The PDK used here is IHP SG13G2 with a modified .lib file: the timing, capacitance and power values were changed, while the .lef, .gds and wire RC files are unchanged. All results below are for the modified .lib, and differ from what the original PDK gives.

## src/rtl/div_unit.sv

```systemverilog
// div_unit: 32-bit radix-2 restoring divider, fixed 33-cycle latency, signed/unsigned quotient/remainder
module div_unit (
  input  logic        CLK,
  input  logic        RESETN,
  input  logic [31:0] DATA1,
  input  logic [31:0] DATA2,
  input  logic [1:0]  FUNCT,
  input  logic        START,
  output logic [31:0] RESULT,
  output logic        BUSY,
  output logic        DONE
);
  typedef enum logic [1:0] {IDLE, ITER, FIX, DONE_S} state_t;
  state_t st, nx;
  logic [31:0] quo, rem, dvs, orig, q_f, r_f, res_n;
  logic [32:0] sh, diff;
  logic [5:0] cnt;
  logic [1:0] fn;
  logic na, nb, sgn_in;
  assign sgn_in = ~FUNCT[0];
  assign BUSY = (st == ITER) || (st == FIX);
  assign DONE = st == DONE_S;
  // bit 32 of the 33-bit trial is set exactly when the shifted remainder is below the divisor
  always_comb begin
    nx = (st == IDLE) ? (START ? ITER : IDLE) :
         (st == ITER) ? ((cnt == 6'd31) ? FIX : ITER) :
         (st == FIX)  ? DONE_S : IDLE;
    sh = {rem, quo[31]};
    diff = sh - {1'b0, dvs};
    q_f = (~fn[0] & (na ^ nb)) ? -quo : quo;
    r_f = (~fn[0] & na) ? -rem : rem;
    res_n = (dvs == 32'd0) ? (fn[1] ? orig : 32'hFFFFFFFF) : (fn[1] ? r_f : q_f);
  end
  always_ff @(posedge CLK) begin
    if (!RESETN) begin
      st <= IDLE;
      quo <= '0;
      rem <= '0;
      dvs <= '0;
      orig <= '0;
      cnt <= '0;
      fn <= '0;
      na <= 1'b0;
      nb <= 1'b0;
      RESULT <= '0;
    end else begin
      st <= nx;
      if (st == IDLE && START) begin
        fn <= FUNCT;
        orig <= DATA1;
        na <= DATA1[31];
        nb <= DATA2[31];
        quo <= (sgn_in & DATA1[31]) ? -DATA1 : DATA1;
        dvs <= (sgn_in & DATA2[31]) ? -DATA2 : DATA2;
        rem <= '0;
        cnt <= '0;
      end else if (st == ITER) begin
        cnt <= cnt + 6'd1;
        rem <= diff[32] ? sh[31:0] : diff[31:0];
        quo <= {quo[30:0], ~diff[32]};
      end
      if (st == FIX) RESULT <= res_n;
    end
  end
endmodule

```

## config.mk

```make
export PLATFORM = ihp-sg13g2
export DESIGN_NAME = div_unit
export DESIGN_NICKNAME = d
export VERILOG_FILES = /design/src/rtl/div_unit.sv
export SDC_FILE = /design/constraint.sdc
export NUM_CORES = 1
export LEC_CHECK = 0
export ABC_AREA = 1
export BUFFER_PORTS_ARGS = -buffer_cell sg13g2_buf_2
export CAP_MARGIN = 5
export CORE_ASPECT_RATIO = 2
export CORE_MARGIN = 25
export CORE_UTILIZATION = 39
export DETAILED_ROUTE_END_ITERATION = 12
export LIB_FILES = /design/modified/sg13g2_stdcell_typ_1p20V_25C.lib
export PLACE_DENSITY_LB_ADDON = 0.1
export SYNTH_ARGS = -nofsm -noshare
export SYNTH_HDL_FRONTEND = slang
export SYNTH_SLANG_ARGS = --single-unit
```

## constraint.sdc

```tcl
create_clock -name CLK -period 2.63 [get_ports CLK]
set_clock_uncertainty 0.2 [all_clocks]
set_input_delay 0.3945 -clock CLK [delete_from_list [all_inputs] [get_ports CLK]]
set_output_delay 0.3945 -clock CLK [all_outputs]
set_load 0.1 [all_outputs]
```

## ihp-sg13g2_excerpts/config.mk

```make
# From ihp-sg13g2/config.mk (excerpt)
# The design's config.mk overrides what is set with ?=.
export DONT_USE_CELLS += \
sg13g2_lgcp_1 \
sg13g2_sighold \
sg13g2_slgcp_1 \
sg13g2_dfrbp_2
export MIN_ROUTING_LAYER    ?= Metal2
export MAX_ROUTING_LAYER    ?= Metal5
```

## ihp-sg13g2_excerpts/tech.lef

```lef
# From ihp-sg13g2/lef/sg13g2_tech.lef (excerpt)
LAYER Metal1
  TYPE ROUTING ;
  DIRECTION HORIZONTAL ;
  PITCH 0.42 ;
  WIDTH 0.16 ;
END Metal1
LAYER Metal2
  TYPE ROUTING ;
  DIRECTION VERTICAL ;
  PITCH 0.48 ;
  WIDTH 0.20 ;
END Metal2
LAYER Metal3
  TYPE ROUTING ;
  DIRECTION HORIZONTAL ;
  PITCH 0.42 ;
  WIDTH 0.20 ;
END Metal3
LAYER Metal4
  TYPE ROUTING ;
  DIRECTION VERTICAL ;
  PITCH 0.48 ;
  WIDTH 0.20 ;
END Metal4
LAYER Metal5
  TYPE ROUTING ;
  DIRECTION HORIZONTAL ;
  PITCH 0.42 ;
  WIDTH 0.20 ;
END Metal5
# From ihp-sg13g2/lef/sg13g2_stdcell.lef (excerpt)
SITE CoreSite
  CLASS CORE ;
  SIZE 0.48 BY 3.78 ;
END CoreSite
```

## ihp-sg13g2_excerpts/setRC.tcl

```tcl
# From ihp-sg13g2/setRC.tcl (excerpt)
# kohm/um and pF/um, for estimates until the routed wires are extracted.
set_layer_rc -layer Metal2 -resistance 2.53519E-03 -capacitance 1.69121E-04
set_layer_rc -layer Metal3 -resistance 1.54329E-03 -capacitance 1.82832E-04
set_layer_rc -layer Metal4 -resistance 6.31424E-04 -capacitance 1.66454E-04
set_layer_rc -layer Metal5 -resistance 6.84051E-04 -capacitance 8.57431E-05
set_wire_rc -signal -resistance 2.07259E-03 -capacitance 1.73072E-04
set_wire_rc -clock -resistance 2.48603E-03 -capacitance 1.44812E-04
```

## ihp-sg13g2_excerpts/modified/cells.lib

```liberty
/* Modified .lib (not the original IHP SG13G2 values) */
/* Excerpt of the modified library that the flow read. It holds, for a selection of cell families,
   the type with the most total area after synthesis of run 1. It also covers part of the worst
   setup path after layout of run 1. Some of that path's arcs have their delay table, with only the
   index points near the path's slews and loads. Further tables are examples, with their first few
   index points only. Everything else is left out. */
/* /design/modified/sg13g2_stdcell_typ_1p20V_25C.lib (modified) */
library (sg13g2_stdcell_typ_1p20V_25C) {
  delay_model : table_lookup;
  capacitive_load_unit (1,pf);
  leakage_power_unit : "1pW";
  time_unit : "1ns";
  voltage_unit : "1V";
  nom_voltage : 1.2;
  power_lut_template (POWER_7x7ds1) {
    variable_1 : input_transition_time;
    variable_2 : total_output_net_capacitance;
  }
  lu_table_template (TIMING_DELAY_7x7ds1) {
    variable_1 : input_net_transition;
    variable_2 : total_output_net_capacitance;
  }
  power_lut_template (passive_POWER_7x1ds1) {
    variable_1 : input_transition_time;
  }
  cell (sg13g2_a21o_1) {
    area : 12.7008;
    cell_leakage_power : 248.525;
    pin (X) {
      direction : "output";
      function : "((A1*A2)+B1)";
      timing () {
        related_pin : "A1";
        timing_sense : positive_unate;
        timing_type : combinational;
        cell_rise (TIMING_DELAY_7x7ds1) {
          index_1 ("0.0186, 0.0966, 0.174");
          index_2 ("0.001, 0.0234");
          values ( \
            "0.0791533, 0.148431", \
            "0.11431, 0.18371", \
            "0.139226, 0.209726" \
          );
        }
      }
    }
    pin (A1) {
      direction : "input";
      capacitance : 0.00228277;
    }
    pin (A2) {
      direction : "input";
      capacitance : 0.00235817;
    }
    pin (B1) {
      direction : "input";
      capacitance : 0.00221057;
    }
  }
  cell (sg13g2_and3_1) {
    area : 12.7008;
    cell_leakage_power : 189.194;
    pin (X) {
      direction : "output";
      function : "(A*B*C)";
      timing () {
        related_pin : "A";
        timing_sense : positive_unate;
        timing_type : combinational;
        cell_rise (TIMING_DELAY_7x7ds1) {
          index_1 ("0.0186, 0.0966, 0.174");
          index_2 ("0.001, 0.0234, 0.039");
          values ( \
            "0.110577, 0.203575, 0.257649", \
            "0.149691, 0.243316, 0.297745", \
            "0.178164, 0.273677, 0.328133" \
          );
        }
      }
    }
    pin (A) {
      direction : "input";
      capacitance : 0.00200322;
    }
    pin (B) {
      direction : "input";
      capacitance : 0.00198638;
    }
    pin (C) {
      direction : "input";
      capacitance : 0.00199276;
    }
  }
  cell (sg13g2_buf_1) {
    area : 7.2576;
    cell_leakage_power : 155.547;
    pin (X) {
      direction : "output";
      function : "A";
      timing () {
        related_pin : "A";
        timing_sense : positive_unate;
        timing_type : combinational;
        cell_fall (TIMING_DELAY_7x7ds1) {
          index_1 ("0.0186, 0.0966");
          index_2 ("0.001, 0.0234, 0.039");
          values ( \
            "0.0685078, 0.140258, 0.185606", \
            "0.111126, 0.184777, 0.23021" \
          );
        }
      }
    }
    pin (A) {
      direction : "input";
      capacitance : 0.00192388;
    }
  }
  cell (sg13g2_dfrbpq_1) {
    area : 48.9888;
    cell_leakage_power : 857.667;
    pin (Q) {
      direction : "output";
      function : "IQ";
      timing () {
        related_pin : "CLK";
        timing_sense : non_unate;
        timing_type : rising_edge;
        cell_rise (TIMING_DELAY_7x7ds1) {
          index_1 ("0.0186, 0.0966, 0.174");
          index_2 ("0.001, 0.0234, 0.039");
          values ( \
            "0.12036, 0.170598, 0.203951", \
            "0.14929, 0.199971, 0.233413", \
            "0.169055, 0.219643, 0.253077" \
          );
        }
      }
    }
    pin (CLK) {
      direction : "input";
      capacitance : 0.00293586;
      internal_power () {
        rise_power (passive_POWER_7x1ds1) {
          index_1 ("0.0186, 0.0966, 0.174");
          values ( \
            "0.0157969, 0.0152445, 0.0152823" \
          );
        }
      }
    }
    pin (D) {
      direction : "input";
      capacitance : 0.0015048;
    }
    pin (RESET_B) {
      direction : "input";
      capacitance : 0.00539186;
    }
    ff (IQ,IQN) {
      clear : "RESET_B'";
      clocked_on : "CLK";
      next_state : "D";
    }
  }
  cell (sg13g2_inv_1) {
    area : 5.4432;
    cell_leakage_power : 85.0543;
    pin (Y) {
      direction : "output";
      function : "!(A)";
      timing () {
        related_pin : "A";
        timing_sense : negative_unate;
        timing_type : combinational;
        cell_fall (TIMING_DELAY_7x7ds1) {
          index_1 ("0.0186, 0.0966, 0.174");
          index_2 ("0.001, 0.0234");
          values ( \
            "0.0153105, 0.0555541", \
            "0.0305568, 0.0907445", \
            "0.0388132, 0.116959" \
          );
        }
      }
    }
    pin (A) {
      direction : "input";
      capacitance : 0.00278143;
    }
  }
  cell (sg13g2_mux2_1) {
    area : 18.144;
    cell_leakage_power : 376.899;
    pin (X) {
      direction : "output";
      function : "(!S*A0)+(S*A1)";
      timing () {
        related_pin : "A0";
        timing_sense : positive_unate;
        timing_type : combinational;
        cell_rise (TIMING_DELAY_7x7ds1) {
          index_1 ("0.0186, 0.0966, 0.174");
          index_2 ("0.001, 0.0234, 0.039");
          values ( \
            "0.0552114, 0.104564, 0.135585", \
            "0.0800298, 0.129615, 0.160704", \
            "0.0969185, 0.147128, 0.178316" \
          );
        }
      }
    }
    pin (A0) {
      direction : "input";
      capacitance : 0.00197419;
    }
    pin (A1) {
      direction : "input";
      capacitance : 0.00204807;
    }
    pin (S) {
      direction : "input";
      capacitance : 0.00358572;
    }
  }
  cell (sg13g2_nand2_1) {
    area : 7.2576;
    cell_leakage_power : 187.677;
    pin (Y) {
      direction : "output";
      function : "!(A*B)";
      internal_power () {
        related_pin : "B";
        rise_power (POWER_7x7ds1) {
          index_1 ("0.0186, 0.0966, 0.174");
          index_2 ("0.001, 0.0234");
          values ( \
            "0.00168797, 0.00181564", \
            "0.00155596, 0.00169785", \
            "0.00165664, 0.00164448" \
          );
        }
      }
    }
    pin (A) {
      direction : "input";
      capacitance : 0.0026262;
    }
    pin (B) {
      direction : "input";
      capacitance : 0.00271009;
    }
  }
  cell (sg13g2_nand2_2) {
    area : 10.8864;
    pin (Y) {
      direction : "output";
      function : "!(A*B)";
      timing () {
        related_pin : "A";
        timing_sense : negative_unate;
        timing_type : combinational;
        cell_fall (TIMING_DELAY_7x7ds1) {
          index_1 ("0.0186, 0.0966");
          index_2 ("0.001, 0.0468");
          values ( \
            "0.0202641, 0.0937955", \
            "0.0355249, 0.124016" \
          );
        }
      }
    }
    pin (A) {
      direction : "input";
      capacitance : 0.00508837;
    }
    pin (B) {
      direction : "input";
      capacitance : 0.00519895;
    }
  }
  cell (sg13g2_nor2_1) {
    area : 7.2576;
    cell_leakage_power : 141.799;
    pin (Y) {
      direction : "output";
      function : "!(A+B)";
      timing () {
        related_pin : "A";
        timing_sense : negative_unate;
        timing_type : combinational;
        cell_rise (TIMING_DELAY_7x7ds1) {
          index_1 ("0.0186, 0.0966, 0.174");
          index_2 ("0.001, 0.0234, 0.039");
          values ( \
            "0.0423674, 0.174646, 0.265323", \
            "0.0662667, 0.20608, 0.297062", \
            "0.0792527, 0.233508, 0.32565" \
          );
        }
      }
    }
    pin (A) {
      direction : "input";
      capacitance : 0.00228051;
    }
    pin (B) {
      direction : "input";
      capacitance : 0.00218929;
    }
  }
  cell (sg13g2_o21ai_1) {
    area : 9.072;
    cell_leakage_power : 214.022;
    pin (Y) {
      direction : "output";
      function : "!((A1+A2)*B1)";
      timing () {
        related_pin : "A1";
        timing_sense : negative_unate;
        timing_type : combinational;
        cell_rise (TIMING_DELAY_7x7ds1) {
          index_1 ("0.0186, 0.0966, 0.174");
          index_2 ("0.001, 0.0234");
          values ( \
            "0.070852, 0.237045", \
            "0.101069, 0.271394", \
            "0.120717, 0.300791" \
          );
        }
      }
      internal_power () {
        related_pin : "B1";
        rise_power (POWER_7x7ds1) {
          index_1 ("0.0186, 0.0966");
          index_2 ("0.001, 0.0234");
          values ( \
            "0.00179519, 0.00233957", \
            "0.00163261, 0.00208938" \
          );
        }
      }
    }
    pin (A1) {
      direction : "input";
      capacitance : 0.00310183;
    }
    pin (A2) {
      direction : "input";
      capacitance : 0.00307335;
    }
    pin (B1) {
      direction : "input";
      capacitance : 0.00295286;
    }
  }
  cell (sg13g2_or2_1) {
    area : 9.072;
    cell_leakage_power : 201.066;
    pin (X) {
      direction : "output";
      function : "(A+B)";
      timing () {
        related_pin : "A";
        timing_sense : positive_unate;
        timing_type : combinational;
        cell_rise (TIMING_DELAY_7x7ds1) {
          index_1 ("0.0186, 0.0966, 0.174");
          index_2 ("0.001, 0.0234, 0.039");
          values ( \
            "0.0445297, 0.0966494, 0.130961", \
            "0.073889, 0.126422, 0.160776", \
            "0.0928226, 0.146043, 0.180364" \
          );
        }
      }
    }
    pin (A) {
      direction : "input";
      capacitance : 0.0017775;
    }
    pin (B) {
      direction : "input";
      capacitance : 0.00165393;
    }
  }
  cell (sg13g2_tiehi) {
    area : 7.2576;
    cell_leakage_power : 110.326;
    pin (L_HI) {
      direction : "output";
      function : "1";
    }
  }
  cell (sg13g2_xnor2_1) {
    area : 14.5152;
    cell_leakage_power : 409.011;
    pin (Y) {
      direction : "output";
      function : "!(A^B)";
      timing () {
        related_pin : "A";
        timing_sense : non_unate;
        timing_type : combinational;
        cell_rise (TIMING_DELAY_7x7ds1) {
          index_1 ("0.0186, 0.0966");
          index_2 ("0.001, 0.0234, 0.039");
          values ( \
            "0.0565719, 0.193872, 0.287401", \
            "0.0852153, 0.227326, 0.321234" \
          );
        }
      }
    }
    pin (A) {
      direction : "input";
      capacitance : 0.00444121;
    }
    pin (B) {
      direction : "input";
      capacitance : 0.00401976;
    }
  }
}
```

Results with the modified .lib:
* Use of the excerpt's cells after synthesis of run 1 *
cells by type
  cell                           count  area (µm²)
  dfrbpq_1                       171    8377.1
  nand2_1                        415    3011.9
  o21ai_1                        260    2358.7
  inv_1                          357    1943.2
  a21o_1                         83     1054.2
  buf_1                          131    950.7
  xnor2_1                        56     812.9
  nor2_1                         64     464.5
  mux2_1                         9      163.3
  nand2_2                        14     152.4
  and3_1                         3      38.1
  or2_1                          4      36.3
  tiehi                          1      7.3
  types not in the excerpt (19)  454    4637.6
  total                          2022   24008.1

* Cell delays on the worst setup path of the routed design of run 1 *
Extracted parasitics: loads include the wires, and delays are computed at the effective capacitance, not at the whole load.

launch
  path kind = register to register
  clock arrival at the launching flip-flop = 0.3761 ns

arcs
  cell            pins      transitions   input wire delay (ns)  slew at the input (ns)  fanout  load capacitance (pF)  cell delay (ns)
  dfrbpq_1        CLK -> Q  rise -> rise  0.0000                 0.0291                  4       0.0192                 0.1649
  inv_1           A -> Y    rise -> fall  0.0001                 0.0657                  2       0.0059                 0.0359
  nand2_1         A -> Y    fall -> rise  0.0000                 0.0247                  2       0.0062                 0.0289
  nand3_1         C -> Y    rise -> fall  0.0000                 0.0288                  2       0.0079                 0.0747
  nand3_1         A -> Y    fall -> rise  0.0001                 0.0632                  2       0.0097                 0.0497
  nand3_1         A -> Y    rise -> fall  0.0001                 0.0437                  2       0.0133                 0.0942
  nand2_2         A -> Y    fall -> rise  0.0002                 0.0956                  2       0.0121                 0.0441
  nand2_2         A -> Y    rise -> fall  0.0001                 0.0343                  1       0.0067                 0.0328
  nand2_2         A -> Y    fall -> rise  0.0001                 0.0249                  2       0.0095                 0.0252
  nand3_1         A -> Y    rise -> fall  0.0001                 0.0230                  2       0.0083                 0.0655
  nand2_1         B -> Y    fall -> rise  0.0001                 0.0654                  2       0.0074                 0.0462
  nand3_1         A -> Y    rise -> fall  0.0001                 0.0365                  2       0.0124                 0.0880
  (+10 left out)  -         -             -                      -                       -       -                      -
  buf_1           A -> X    fall -> fall  0.0002                 0.0504                  1       0.0089                 0.1114
  buf_1           A -> X    fall -> fall  0.0001                 0.0482                  1       0.0098                 0.1131
  buf_1           A -> X    fall -> fall  0.0002                 0.0516                  1       0.0026                 0.0918
  buf_1           A -> X    fall -> fall  0.0000                 0.0258                  1       0.0027                 0.0780
  buf_1           A -> X    fall -> fall  0.0000                 0.0250                  1       0.0093                 0.0986
  buf_1           A -> X    fall -> fall  0.0002                 0.0490                  1       0.0034                 0.0930
  nand2_1         B -> Y    fall -> rise  0.0000                 0.0284                  1       0.0045                 0.0293
  nand2_1         B -> Y    rise -> fall  0.0000                 0.0239                  1       0.0042                 0.0364
  nand3_1         A -> Y    fall -> rise  0.0000                 0.0268                  1       0.0035                 0.0260
  nand2_1         A -> Y    rise -> fall  0.0000                 0.0355                  1       0.0041                 0.0355
  nand2_1         A -> Y    fall -> rise  0.0000                 0.0273                  1       0.0035                 0.0236
  inv_1           A -> Y    rise -> fall  0.0000                 0.0290                  1       0.0026                 0.0204

at the end point
  data arrival time = 2.9010 ns
  data required time = 2.7375 ns
  setup slack = -0.1635 ns

Results with the modified .lib:
==> results of run 1 <==
## sequential cells by signal, summed over array words and instances (netlist names)
name    cells
st          2
dvs        32
cnt         6
orig       32
RESULT     32
rem        32
fn          2
nb          1
quo        32
## how the worst max path moves through the flow
stage,end,cells past startpoint
after floorplan,dvs[30]$_SDFFE_PN0P_,38
after global placement,quo[28]$_SDFFE_PN0P_,30
after detailed placement,quo[28]$_SDFFE_PN0P_,30
after CTS,rem[31]$_SDFFE_PP0P_,43
after global routing,rem[8]$_SDFFE_PP0P_,33
final,rem[8]$_SDFFE_PP0P_,33
## layer usage
layer,GRT usage (%),vias up,part of all wire (%)
Metal5,0,-,0
Metal4,0.188,0,3.7
Metal3,11.6,288,37
Metal2,23.5,5870,59
Metal1,-,7228,-
## repair_timing
| item | 4_1_cts | 5_1_grt |
|---|---|---|
| endpoints found under the setup margin | 35 | 55 |
| pin swaps | 0 | 51 |
| hold buffers | 2 | 5 |
| setup buffers | 0 | 65 |
| gates resized for setup | 12 | 140 |
| hold endpoints to repair | 2 | 5 |
## kinds of logic (layout without fill, tap and decap cells)
family	count (synthesis)	count (layout)	synth area share (%)
simple gates	810	810	27.7
buf+inv	543	875	15.0
compound gates	399	399	16.3
flops	171	171	34.9
xor+xnor	89	89	5.38
mux	9	9	0.680
other cells	1	171	0.0302
## cell type report
cell class | count | area (um2)
fill | 3833 | 30300
multi-input combinational | 1307 | 12400
sequential | 171 | 8380
timing repair buffer | 454 | 4020
clock buffer | 60 | 2380
inverter | 361 | 2010
tie | 171 | 1240
## power groups by stage
stage / combinational (mW) / clock (mW) / sequential, mW
floorplan: 0.768 / 0 / 5.36
global placement: 1.08 / 0 / 5.41
detailed placement: 1.09 / 0 / 5.41
CTS: 1.10 / 4.51 / 5.37
global route: 1.39 / 4.64 / 5.38
finish: 1.24 / 4.47 / 5.37
## stage by stage
step	instances	worst slack (ps)	util [%]
floorplan	2192	9.26	-
global placement	2396	-339	43.9
detailed placement	2396	-380	43.9
CTS	2458	-0.0913	48.0
global route	2524	-285	50.1
finish	2524	-163	50.1
## worst reg2reg max path: cells and delay by family (launching register included)
family,cells,stage delay [ps]
flops,1,160
simple gates,15,710
buf+inv,18,1650
## cells in the final DEF, fill, tap and decap left out, types with 3 or more instances in the layout
cell type | Yosys | final
a21o_1 | 83 | 83
a21oi_1 | 56 | 56
and3_1 | 3 | 3
buf_1 | 131 | 312
buf_16 | 2 | 57
buf_2 | 28 | 118
buf_4 | 18 | 12
buf_8 | 3 | 8
dfrbpq_1 | 171 | 168
dfrbpq_2 | 0 | 3
dlygate4sd3_1 | 0 | 7
inv_1 | 357 | 340
inv_2 | 3 | 18
inv_4 | 1 | 3
mux2_1 | 9 | 9
nand2_1 | 415 | 348
nand2_2 | 14 | 81
nand2b_1 | 63 | 62
nand3_1 | 188 | 188
nand3b_1 | 19 | 19
nand4_1 | 3 | 3
nor2_1 | 64 | 42
nor2_2 | 15 | 37
nor2b_1 | 5 | 5
nor3_1 | 8 | 4
nor3_2 | 0 | 4
nor4_1 | 5 | 5
o21ai_1 | 260 | 260
or2_1 | 4 | 4
tiehi | 1 | 171
xnor2_1 | 56 | 56
xor2_1 | 33 | 33
==> qor.csv, run 1 <==
stage;metric;value;unit
placement;HPWL Detailed;47.4;mm
worst_hold_path;Worst Hold Class;register to register;
pwr;power per cell area;364;nW/um2
yosys;post-synth top area cell;dfrbpq_1;
global_routing;GRT Total Usage;8.49;%
layout;fin area;30400;um2
detailed_routing;Vias;13386;
critical_path;crit path DAT;2900;ps
detailed_routing;Metal3 WL;21.8;mm
floorplanning;num rows;92;
detailed_routing;Metal2 wire length;34.4;mm
floorplanning;die area;90400;um2
cts;Bufs on Longest Clock Path;3;
worst_hold_path;critical hold path startpoint;orig[16]$_SDFFE_PN0P_;
sta;pins over their fanout limit;1;
worst_hold_path;Worst Hold Depth;2;
cts;CTS tree;built;
critical_path;CP top delay family;buffers and inverters;
pwr;Leak;3770;nW
sta;final-report max-slew violation count;0;
yosys;top-count cell post-synth;nand2_1;
flow_run;Max Cap Viol;0;
global_routing;largest net degree at the start of global routing;17;
pwr;combinational power share;11.2;%
yosys;synth cell count leaders;nand2_1 (415), inv_1 (357), o21ai_1 (260);
yosys;Synthesis Warnings;1;
floorplanning;Die W;225;um
critical_path;nature of the critical path endpoint;register;
sta;RSZ-0062 raised after global routing;yes;
critical_path;Critical-path top delay cell;dfrbpq_1;
detailed_routing;Vias/cell;5.30;
pwr;Net Sw Power;1.80;mW
detailed_routing;DR iter-0 viols;862;
pwr;Reg power frac;48.5;%
pwr;internal power;9.28;mW
critical_path;worst r2r dst;rem[8]$_SDFFE_PP0P_;
critical_path;CP startpoint kind;register;
floorplanning;Die Ht;401;um
pwr;Clk pwr share;40.4;%
yosys;Synth area leaders;dfrbpq_1 (35%), nand2_1 (13%), o21ai_1 (9.8%), inv_1 (8.1%), nand3_1 (7.1%);
critical_path;CP Max Fanout;4;
sta;Hold Violations, Final;0;
critical_path;worst path bufs/invs;18;
sta;Final Cycle Share;106;%
run_status;status;finished, violations left;
detailed_routing;Antenna Nets Post-Route;0;
layout;Area Growth Syn to Fin;26.7;%
sta;Final Critical Period;2790;ps
floorplanning;number of well taps;0;
global_routing;remaining global-route overflow;0;
critical_path;Setup CP Type;register to register;
cts;CTS root buf;buf_16;
cts;cts bufs inserted;49;
global_routing;initial antenna violation count;0;
sta;setup TNS;-191;ps
critical_path;worst r2r path cells;33;
detailed_routing;TritonRoute pass-1 iters;5;
placement;Cell Area, Placed;26700;um2
detailed_routing;final wirelength;58.3;mm
detailed_routing;drt wl/cell;23.1;um
pwr;Switching Fraction;16.2;%
critical_path;Crit path top cell by count;buf_1;
yosys;top_reg_cell synth;dfrbpq_1;
worst_hold_path;Worst Hold End;orig[16]$_SDFFE_PN0P_;
sta;# setup viols final;2;
detailed_routing;Residual DRC;0;
floorplanning;core region area;60800;um2
yosys;Gate Count Post-Synth;2022;
critical_path;Crit path required time;2740;ps
detailed_routing;DR WL Metal4;2.14;mm
pwr;Tot Pwr;11.1;mW
placement;gpl congestion;0.526;
cts;Clk pin slew, worst setup/hold paths;30;ps
sta;FMAX;0.358;GHz
cts;Worst-Skew Late Latency;400;ps
sta;Worst-Margin Slew;573;ps
yosys;Avg Cell Area, Syn;11.9;um2
pwr;peak supply drop;0.00975;V
cts;htree depth;5;
floorplanning;I/O pin total;103;
critical_path;Slowest Stage Delay on Critical Path;160;ps
sta;final hold slack;26.2;ps
sta;Setup WS post-layout;-163;ps
sta;Slew headroom;77.2;%
yosys;post-synthesis cell type count;32;
layout;Final #Nets;2584;
critical_path;r2r setup slk;-160;ps
critical_path;CP startpoint;rem[0]$_SDFFE_PP0P_;
critical_path;reg-to-reg startpoint;rem[0]$_SDFFE_PP0P_;
yosys;top-area cell type share of the netlist area;34.9;%
global_routing;vias in the first global route;12937;
cts;Clock Sinks;171;
placement;Port Buf Inserts;102;
layout;# diodes;0;
yosys;Syn Std Cell Area;24000;um2
yosys;register area share after synthesis;34.9;%
floorplanning;Initial Util;39.5;%
layout;fraction of layout cells with a size suffix above 1;13.6;%
global_routing;first-pass GRT wire length;87.8;mm
run_status;failing checks;max-fanout violations, negative setup slack;
yosys;flops & latches, synth;171;
(Power assumes the default switching activity.)
==> inputs of run 2 (changes only) <==
--- a/config.mk
+++ b/config.mk
@@ -9,7 +9,7 @@
 export BUFFER_PORTS_ARGS = -buffer_cell sg13g2_buf_2
 export CAP_MARGIN = 5
 export CORE_ASPECT_RATIO = 2
-export CORE_MARGIN = 25
+export CORE_MARGIN = 30
 export CORE_UTILIZATION = 39
 export DETAILED_ROUTE_END_ITERATION = 12
 export LIB_FILES = /design/modified/sg13g2_stdcell_typ_1p20V_25C.lib
Results with the modified .lib:
==> qor.csv, run 2 (same netlist as run 1, synthesis figures left out) <==
stage;metric;value;unit
run_status;status;finished, violations left;
run_status;failing checks;max-fanout violations;
sta;# setup viols final;0;
global_routing;largest net degree at the start of global routing;17;
floorplanning;Initial Util;39.4;%
cts;Clock Sinks;171;
worst_hold_path;Worst Hold Class;register to register;
sta;Hold Violations, Final;0;
floorplanning;die area;96700;um2
sta;Slew headroom;80.9;%
critical_path;nature of the critical path endpoint;register;
layout;filler instances;3876;
pwr;Leak;3850;nW
detailed_routing;drt wl/cell;23.7;um
layout;commonest non-fill, non-tap cells in the layout;nand2_1 (403), inv_1 (347), buf_1 (272);
sta;FMAX;0.387;GHz
pwr;peak supply drop;0.00865;V
pwr;Net Sw Power;1.75;mW
sta;Worst-Margin Slew;480;ps
sta;Final Cycle Share;98.4;%
placement;gpl congestion;0.514;
layout;# diodes;0;
floorplanning;Die W;235;um
placement;Cell Area, Placed;26700;um2
floorplanning;I/O pin total;103;
sta;setup TNS;0;ps
critical_path;CP top delay family;simple AND/OR/NAND/NOR gates;
pwr;Clk pwr share;40.6;%
layout;Final #Nets;2551;
cts;htree depth;5;
pwr;power per cell area;368;nW/um2
pwr;internal power;9.23;mW
floorplanning;core region area;60900;um2
critical_path;crit path DAT;2690;ps
sta;RSZ-0062 raised after global routing;yes;
layout;multi-input logic area;12200;um2
cts;CTS tree;built;
cts;Worst-Skew Late Latency;390;ps
detailed_routing;DR iter-0 viols;643;
sta;final hold slack;26.6;ps
detailed_routing;Metal2 wire length;34.4;mm
critical_path;Setup CP Type;register to register;
layout;Area Growth Syn to Fin;24.4;%
layout;fin area;29900;um2
placement;HPWL Detailed;48.6;mm
layout;most common cell after layout, fill and taps aside;nand2_1;
pwr;Switching Fraction;16.0;%
layout;Sequential Area;8380;um2
global_routing;remaining global-route overflow;0;
sta;final-report max-slew violation count;0;
critical_path;CP startpoint kind;register;
detailed_routing;Vias/cell;5.32;
floorplanning;num rows;92;
sta;pins over their fanout limit;1;
critical_path;worst path bufs/invs;3;
cts;Clk pin slew, worst setup/hold paths;30;ps
sta;Setup WS post-layout;42.8;ps
pwr;combinational power share;10.6;%
critical_path;Critical-path top delay cell;o21ai_1;
pwr;Tot Pwr;11.0;mW
global_routing;initial antenna violation count;0;
floorplanning;Die Ht;411;um
critical_path;Crit path required time;2730;ps
cts;CTS root buf;buf_16;
detailed_routing;Vias;13252;
pwr;Reg power frac;48.9;%
placement;Place WS;-333;ps
critical_path;CP Max Fanout;5;
global_routing;first-pass GRT wire length;88.9;mm
detailed_routing;final wirelength;58.9;mm
cts;Bufs on Longest Clock Path;3;
flow_run;Max Cap Viol;0;
cts;cts bufs inserted;49;
placement;Placed Cells;2393;
detailed_routing;TritonRoute pass-1 iters;5;
detailed_routing;Residual DRC;0;
global_routing;vias in the first global route;12719;
floorplanning;number of well taps;0;
placement;Port Buf Inserts;102;
detailed_routing;Antenna Nets Post-Route;0;
detailed_routing;DR WL Metal4;2.52;mm
critical_path;Slowest Stage Delay on Critical Path;170;ps
sta;Final Critical Period;2590;ps
layout;fraction of layout cells with a size suffix above 1;11.7;%
global_routing;GRT Total Usage;8.06;%
layout;post-layout util;49.0;%
layout;non-filler cells, final;2491;
critical_path;Crit path top cell by count;nand2_2;
detailed_routing;Metal3 WL;22.0;mm
## run 2: cell types whose count changed in the layout (fill, tap and decap cells not counted), sizes merged
cell	previous run	this run
buf	507	479
dlygate4sd3	7	2
## run 2: path summary, 6_finish.rpt
path	cells past startpoint	to	startpoint	slack [ps]
max	37	RESULT[31]$_SDFFE_PN0P_	rem[1]$_SDFFE_PP0P_	40
min	2	orig[15]$_SDFFE_PN0P_	orig[15]$_SDFFE_PN0P_	30
max reg2reg	37	RESULT[31]$_SDFFE_PN0P_	rem[1]$_SDFFE_PP0P_	40
min reg2reg	2	orig[15]$_SDFFE_PN0P_	orig[15]$_SDFFE_PN0P_	30
## run 2: tightest hold or removal path, cell delays in order, from the launching register on
cell and delay [ps]:
dfrbpq_1 140, inv_1 20, a21oi_1 40
## run 2: cell type report
type,instances,area share [%]
Inverter,361,6.73
Clock buffer,60,7.98
Multi-Input combinational cell,1307,40.7
Timing Repair Buffer,421,12.3
Tie cell,171,4.16
Sequential cell,171,28.1
## run 2: what timing repair did
action,in CTS,in global routing
endpoints found under the setup margin,27,53
gates resized for setup,10,82
hold endpoints to repair,2,0
hold buffers,2,0
pin swaps,0,45
setup buffers,0,37
## run 2: per-layer routing
| layer | GRT usage (%) | up-vias | part of all wire [%] |
|---|---|---|---|
| Metal5 | 0 | - | 0 |
| Metal2 | 22.2 | 5762 | 58 |
| Metal3 | 11.0 | 332 | 37 |
| Metal1 | - | 7158 | - |
| Metal4 | 0.128 | 0 | 4.3 |
## run 2: power groups by stage
stage / clock network, mW / registers [mW] / logic [mW]
after global routing: 4.64 / 5.38 / 1.31
after floorplan: 0 / 5.36 / 0.768
after detailed placement: 0 / 5.42 / 1.10
after CTS: 4.51 / 5.37 / 1.11
after global placement: 0 / 5.41 / 1.08
final: 4.46 / 5.37 / 1.16
